### config.mk
export PLATFORM = asap7
export DESIGN_NAME = keypad_scan
export DESIGN_NICKNAME = d
export VERILOG_FILES = /design/src/rtl/keypad_scan.sv
export SDC_FILE = /design/constraint.sdc
export NUM_CORES = 1
export LEC_CHECK = 0
export BUFFER_PORTS_ARGS = -buffer_cell BUFx3_ASAP7_75t_R
export CORE_MARGIN = 1
export CORE_UTILIZATION = 30
export CORNER = BC
export DETAILED_ROUTE_END_ITERATION = 6
export PLACE_DENSITY_LB_ADDON = 0.15
export SKIP_LAST_GASP = 1
export SLEW_MARGIN = 20
export SYNTH_ARGS = -nofsm -noshare
export SYNTH_HDL_FRONTEND = slang
export SYNTH_SLANG_ARGS = --single-unit
### constraint.sdc
# times in ps, capacitances in fF
create_clock -name clk -period 460 [get_ports clk]
set_input_delay 46 -clock clk [delete_from_list [all_inputs] [get_ports clk]]
set_output_delay 46 -clock clk [all_outputs]
set_load 5 [all_outputs]
### src/rtl/keypad_scan.sv
// keypad_scan: 4x3 matrix scanner with frame-based debounce, one-hot digit bus, key code and press strobe.
module keypad_scan #(
  parameter int COL_HOLD   = 4,
  parameter int DEB_FRAMES = 4
) (
  input  logic       clk,
  input  logic       rst,
  input  logic [3:0] key_row,
  output logic [2:0] key_col,
  output logic [9:0] keypad,
  output logic       key_star,
  output logic       key_hash,
  output logic [3:0] key_code,
  output logic       key_valid
);
  localparam int HW = $clog2(COL_HOLD);
  localparam int CW = $clog2(DEB_FRAMES + 1);
  localparam logic [1:0] IDLE         = 2'd0;
  localparam logic [1:0] PRESS_WAIT   = 2'd1;
  localparam logic [1:0] HELD         = 2'd2;
  localparam logic [1:0] RELEASE_WAIT = 2'd3;
  localparam logic [3:0] NONE         = 4'hF;
  logic [3:0]    row_s1, row_s2;
  logic [HW-1:0] hold_cnt;
  logic [1:0]    col_idx;
  logic [11:0]   map, map_n;
  logic [3:0]    frame_key, cand, cand_n;
  logic [1:0]    st, st_n;
  logic [CW-1:0] cnt, cnt_n;
  logic          last, frame_end, acc, rel;
  assign last      = hold_cnt == HW'(COL_HOLD - 1);
  assign frame_end = last && col_idx == 2'd2;
  // Columns float high while in reset; scanning starts on col0 the moment reset lifts.
  assign key_col   = rst ? ~(3'b001 << col_idx) : 3'b111;
  always_comb begin
    map_n = map;
    for (int r = 0; r < 4; r++) map_n[r*3 + int'(col_idx)] = ~row_s2[r];
  end
  // Map index is row*3+col; ghosts and multi-presses decode as NONE.
  always_comb begin
    frame_key = NONE;
    if (map_n != '0 && (map_n & (map_n - 12'd1)) == '0)
      for (int i = 0; i < 12; i++)
        if (map_n[i]) frame_key = i == 9 ? 4'd10 : i == 10 ? 4'd0 : i == 11 ? 4'd11 : 4'(i + 1);
  end
  always_comb begin
    st_n   = st;
    cnt_n  = cnt;
    cand_n = cand;
    acc    = 1'b0;
    rel    = 1'b0;
    case (st)
      IDLE: if (frame_key != NONE) begin
        cand_n = frame_key;
        cnt_n  = CW'(1);
        acc    = DEB_FRAMES == 1;
        st_n   = acc ? HELD : PRESS_WAIT;
      end
      PRESS_WAIT: if (frame_key == cand) begin
        cnt_n = cnt + 1'b1;
        acc   = cnt_n == CW'(DEB_FRAMES);
        st_n  = acc ? HELD : PRESS_WAIT;
      end else if (frame_key != NONE) begin
        cand_n = frame_key;
        cnt_n  = CW'(1);
      end else st_n = IDLE;
      HELD: if (frame_key != cand) begin
        cnt_n = CW'(1);
        rel   = DEB_FRAMES == 1;
        st_n  = rel ? IDLE : RELEASE_WAIT;
      end
      default: if (frame_key == cand) st_n = HELD;
      else begin
        cnt_n = cnt + 1'b1;
        rel   = cnt_n == CW'(DEB_FRAMES);
        st_n  = rel ? IDLE : RELEASE_WAIT;
      end
    endcase
  end
  always_ff @(posedge clk or negedge rst) begin
    if (!rst) begin
      row_s1    <= 4'hF;
      row_s2    <= 4'hF;
      hold_cnt  <= '0;
      col_idx   <= '0;
      map       <= '0;
      st        <= IDLE;
      cnt       <= '0;
      cand      <= '0;
      keypad    <= '0;
      key_star  <= 1'b0;
      key_hash  <= 1'b0;
      key_code  <= '0;
      key_valid <= 1'b0;
    end else begin
      row_s1    <= key_row;
      row_s2    <= row_s1;
      hold_cnt  <= last ? '0 : hold_cnt + 1'b1;
      key_valid <= frame_end && acc;
      if (last) begin
        map     <= map_n;
        col_idx <= col_idx == 2'd2 ? 2'd0 : col_idx + 1'b1;
      end
      if (frame_end) begin
        st   <= st_n;
        cnt  <= cnt_n;
        cand <= cand_n;
        if (acc) begin
          keypad   <= cand_n < 4'd10 ? 10'b1 << cand_n : '0;
          key_star <= cand_n == 4'd10;
          key_hash <= cand_n == 4'd11;
          key_code <= cand_n;
        end else if (rel) begin
          keypad   <= '0;
          key_star <= 1'b0;
          key_hash <= 1'b0;
          key_code <= '0;
        end
      end
    end
  end
endmodule
==> results of run 1 <==
==> routing by layer <==
layer | vias up | track usage [%]
M7 | - | 0
M6 | 0 | 0
M5 | 0 | 1.394
M4 | 23 | 1.520
M3 | 136 | 12.17
M2 | 2233 | 13.32
M1 | 1553 | -
==> registers in the layout (all words and copies together) (netlist names), 3 cells and up <==
signal,cells
cand,4
cnt,3
key_code,4
keypad,10
map,12
row_s1,4
row_s2,4
==> worst register-to-register path, stage by stage (launching register included) <==
cell         delay (ps)
DFFASRHQNx1          65
INVx1                53
AO21x1               31
AO221x2              32
OA211x2              39
NOR2x1               14
AOI211x1             19
OA211x2              42
OAI22x1              23
AND3x1               21
BUFx3                26
OA31x2               34
AO21x2               12
==> through the flow <==
stage                     hold slack (ps)  cells  util, %  cell area [sq um]  setup WS (ps)
after floorplan                     20.21    459        -              57.33          93.71
after global placement              31.03    563    33.76              60.30          47.84
after detailed placement            31.16    563    33.76              60.30          42.02
after CTS                           2.384    575    34.53              61.67          38.09
after global routing                1.946    575    34.53              61.67          20.99
final                               4.468    575    34.53              61.67          36.43
==> layout make-up <==
cell class	count	area, sq um	share of cell area, %
Inverter	46	2.041	3.310
Multi-Input combinational cell	288	31.55	51.16
Timing Repair Buffer	35	3.003	4.870
Clock inverter	2	0.3937	0.6383
Tie cell	50	2.187	3.546
Tap cell	98	2.858	4.634
Clock buffer	6	0.6853	1.111
Sequential cell	50	18.95	30.73
==> power groups by stage <==
stage | logic [uW] | registers [uW] | clock network [uW]
floorplan | 28.9 | 115 | 0
global placement | 36.0 | 117 | 0
detailed placement | 36.1 | 117 | 0
CTS | 36.9 | 113 | 104
global route | 39.0 | 113 | 108
finish | 36.8 | 113 | 98.2
==> cell families (layout without fill, tap and decap cells) <==
| group | Yosys count | in the layout | share of synthesized area, % |
|---|---|---|---|
| DFF | 50 | 50 | 34.35 |
| and+or+nand+nor | 149 | 149 | 25.05 |
| adders and majority gates | 1 | 1 | 0.2378 |
| AOI/OAI and AO/OA | 134 | 134 | 30.73 |
| buffers and inverters | 71 | 89 | 8.402 |
| other | 1 | 50 | 0.07926 |
| xor gates and xnor gates | 4 | 4 | 1.162 |
==> cell usage in the layout, fill, tap and decap left out, types with 14 or more instances in the layout <==
cell type,count
NAND2x1,28
NOR2x1,16
OA31x2,17
DFFASRHQNx1,50
OR3x1,16
AND3x1,24
AND2x2,27
TIEHIx1,50
AO21x1,43
INVx1,45
AOI21x1,15
OA21x2,14
BUFx3,31
==> how the worst max path moves through the flow <==
stage	start	to	slack [ps]	depth (start not counted)
global route	col_idx[0]	keypad[7]	21	12
global placement	col_idx[0]	keypad[7]	48	12
floorplan	row_s2[0]	keypad[6]	94	14
CTS	col_idx[0]	key_code[3]	38	12
detailed placement	col_idx[0]	keypad[7]	42	12
finish	col_idx[0]	keypad[7]	36	12
==> what timing repair did <==
| item | 4_1_cts | 5_1_grt |
|---|---|---|
| hold buffers | 4 | 0 |
| setup endpoints to repair | 0 | 0 |
| setup buffers | 0 | 0 |
| hold endpoints to repair | 4 | 0 |
==> flow_summary.toml, run 1 <==
[setup_path]
worst-path-buf-inv = 2
r2r_slack_ps = 36
crit_chain = "INVx1, AO21x1, AO221x2, OA211x2, NOR2x1, AOI211x1, OA211x2, OAI22x1, AND3x1, BUFx3, OA31x2, AO21x2"
reg2reg_depth = 12
crit-reg2reg-capture = "keypad[7]"
start_kind = "flip-flop"
critPathMaxFanout = 18
arrival_ps = 458
required_ps = 494
cp_slowest_cell = "DFFASRHQNx1"
critPathMaxStageDelay_ps = 65
critical-path-top-delay-family = "compound AO/OA/AOI/OAI gates"
end_kind = "flip-flop"
worst_path_most_repeated_cell = "OA211x2"
timing.rr.start = "col_idx[0]"
worstSetupPathType = "reg2reg"

[synth]
syn_avg_cell_area_sq_um = 0.1346
ys_seq_area_share_pct = 34.35
async_reset_ff_share_pct = 100.0
synth.largest_area_cell = "DFFASRHQNx1"
ys.flop_type = "DFFASRHQNx1"
syn_inst = 410
synth_top_area_share_pct = 34.35
yosysMostFrequentCell = "DFFASRHQNx1"
yosysUniqueCellTypes = 45
ys_ff_latch = 50
synth_common_cells = "DFFASRHQNx1, INVx1, AO21x1"
syn-cell-area_sq_um = 55.19
yosys_warnings = 1
synth_area_leaders = "DFFASRHQNx1, AO21x1, OA31x2, NAND2x1, AND2x2"

[timing]
skew_ps = 3.801
tightest_slew_ps = 101.3
timing.final.crit_share_pct = 92.08
clock.fmax_mhz = 2361
slew_viol_final = 0
finalSetupViolCount = 0
rsz0062_at_grt = "false"
layout_min_cycle_time_ps = 423.6
slew_headroom_pct = 68.35
hold_viol_final = 0
final.setup.tns_ps = 0

[power_and_ir_drop]
p_sw_uw = 84.48
combPwrFrac_pct = 14.8
power.leakage_uw = 0.03222
cellPowerDensity_nw_per_um2 = 4022
power.total_uw = 248.0
pwr-share-seq_pct = 45.6
power_frac_clock_pct = 39.6
vdd_drop_max_uv = 1558
internal-power_uw = 163.5
netSwitchingFraction_pct = 34.06

[detailed_routing]
dr_wl_m4_um = 57
wl_um = 1145
drc_errors = 0
wl_m3_um = 588
top_layer_used = "M5"
drt_iter0_markers = 90
ant_nets = 0
wire_per_inst_um = 1.991
via_count = 3945
routed_via_density = 6.861
dr.pass1.iters = 4
routedLengthm2_um = 476

[final_layout]
diodes = 0
syn2layout_area_growth_pct = 11.76
drive_above_1_share_pct = 28.72
final_nets = 482
num-fill-cells = 908

[global_route]
grt_pass1_wl_um = 1828
gr-usage-all-layers_pct = 5.865
overflow = 0
grt_max_degree = 33
grt_pass1_vias = 3636

[floorplanning]
die_w_um = 15.56
die_area_sq_um = 242.2
core-area_sq_um = 178.6
die_y_um = 15.56
rows = 49
io_pins = 26
initial_core_util_pct = 30.90

[run]
maxCapViolCount = 0

[placed_design]
dp_hpwl_um = 864.5
numPortBuffers = 25
place.gp.congestion = 0.5373

[min_path]
hold_path.class = "in2async"

[cts]
clkTransAtPathRegs_ps = 23
cts_root_buffer = "BUFx4"
clk_latency_ps = 46
cts_tree = "done"
cts_max_level = 2
cts.repair.resized = 0
cts_buffer_depth = 2
cts_sinks = 50
cts_made_buffers = 5

[outcome]
outcome = "finished clean"
(Power assumes the default switching activity.)
==> run 2, diff against run 1 <==
Settings changed: CAP_MARGIN set to 20, RECOVER_POWER set to 100, SLEW_MARGIN 20 to 10.
==> run 2 against run 1 <==
  * Die area unchanged
  * Routed wire length up 0.17%
  * Combinational power down 2%
  * Hold slack better by 3.4 ps
  * Critical endpoint unchanged
==> flow_summary.toml, run 2 (synthesis results as in run 1) <==
[outcome]
outcome = "finished clean"

[cts]
cts.repair.resized = 0
cts_tree = "done"
clk_latency_ps = 46
cts_buffer_depth = 2
cts_sinks = 50
cts_max_level = 2
postCtsSetupBuffers = 0
clkTransAtPathRegs_ps = 24
cts_made_buffers = 5
postCtsHoldBufs = 4
cts_root_buffer = "BUFx4"

[global_route]
grt_pass1_wl_um = 1828
grt_max_degree = 33
overflow = 0
gr-usage-all-layers_pct = 5.865
grt_pass1_vias = 3636

[detailed_routing]
wl_m3_um = 589
ant_nets = 0
via_count = 3920
wl_um = 1147
routedLengthm2_um = 486
drc_errors = 0
dr.pass1.iters = 4
wire_per_inst_um = 1.995
routed_via_density = 6.817
dr_wl_m4_um = 50
drt_iter0_markers = 99

[timing]
hold_viol_final = 0
slew_headroom_pct = 59.55
timing.final.crit_share_pct = 93.26
rsz0062_at_grt = "false"
tightest_slew_ps = 129.4
skew_ps = 3.798
slew_viol_final = 0
layout_min_cycle_time_ps = 429.0
finalSetupViolCount = 0
clock.fmax_mhz = 2331
final.setup.tns_ps = 0
whs_ps = 7.870

[min_path]
hold_path.class = "in2reg"

[final_layout]
drive_above_1_share_pct = 28.30
most-common-layout-cells = "DFFASRHQNx1, TIEHIx1, INVx1"
final_cells = 575
utilization_pct = 34.29
diodes = 0
largest_reg_flops = 12
top_register = "map"
syn2layout_area_growth_pct = 10.96
final_area_sq_um = 61.24
final_nets = 482
top_regs = "map: 12 flops, keypad: 10 flops"

[floorplanning]
die_w_um = 15.56
rows = 49
core-area_sq_um = 178.6
initial_core_util_pct = 30.90
io_pins = 26
die_area_sq_um = 242.2
die_y_um = 15.56

[setup_path]
critPathMaxFanout = 18
r2r_slack_ps = 31
start_kind = "flip-flop"
end_kind = "flip-flop"
arrival_ps = 463
worstSetupPathType = "reg2reg"
required_ps = 494

[power_and_ir_drop]
vdd_drop_max_uv = 1569
power.leakage_uw = 0.03124
cellPowerDensity_nw_per_um2 = 4048

[placed_design]
place.gp.congestion = 0.5373
dp_hpwl_um = 864.5
numPortBuffers = 25
place_inst = 563
placed_cell_area_sq_um = 60.30

[run]
maxCapViolCount = 0
## run 2: changes by cell type in the layout (fill, tap and decap cells not counted)
cell,delta
BUFx2,+28
BUFx3,-28
AND4x1,+1
AND4x2,-1
AO221x1,+1
AO221x2,-1
## run 2: path summary, 6_finish.rpt
path / from / cells past startpoint / to
min: key_row[2] / 2 / row_s1[2]
max in group asynchronous: rst / 2 / cand[0]
min reg2reg: row_s1[2] / 1 / row_s2[2]
max reg2reg: col_idx[0] / 11 / keypad[7]
max: col_idx[0] / 11 / keypad[7]
min in group asynchronous: rst / 1 / map[9]
## run 2: routing by layer
metal | track usage (%) | vias to the layer above | part of all wire [%]
M7 | 0 | - | 0
M3 | 12.17 | 123 | 51
M2 | 13.32 | 2222 | 42
M4 | 1.520 | 22 | 4.4
M5 | 1.394 | 0 | 1.7
M6 | 0 | 0 | 0
M1 | - | 1553 | -
## run 2: worst max-delay path, stage by stage (launching register included)
cell         delay, ps
DFFASRHQNx1         65
INVx1               51
AO21x1              30
AO221x1             33
OA211x2             42
NOR2x1              14
AOI211x1            19
OA211x2             42
OAI22x1             23
AND4x1              43
AND5x1              34
AO21x2              17
## run 2: layout make-up
cell class | instances | area (sq um)
inverter | 46 | 2.041
multi-input combinational | 288 | 31.52
sequential | 50 | 18.95
fill | 919 | 117.4
clock buffer | 6 | 0.6853
clock inverter | 2 | 0.3937
timing repair buffer | 35 | 2.595
tap | 98 | 2.858
tie | 50 | 2.187
## run 2: through the flow
| stage | power [uW] | setup slack (ps) |
|---|---|---|
| global route | 259.9 | 15.26 |
| detailed placement | 152.7 | 42.02 |
| floorplan | 144.2 | 93.71 |
| finish | 247.9 | 30.99 |
| global placement | 152.6 | 47.84 |
| CTS | 253.9 | 38.09 |
## run 2: power breakdown
part | internal (uW) | switching, uW | leakage [uW] | total [uW]
clock network | 39.4 | 59.1 | 0.000676 | 98.6
registers | 109 | 4.61 | 0.00541 | 113
logic | 15.1 | 21.1 | 0.0252 | 36.2
total | 163 | 84.8 | 0.0312 | 248
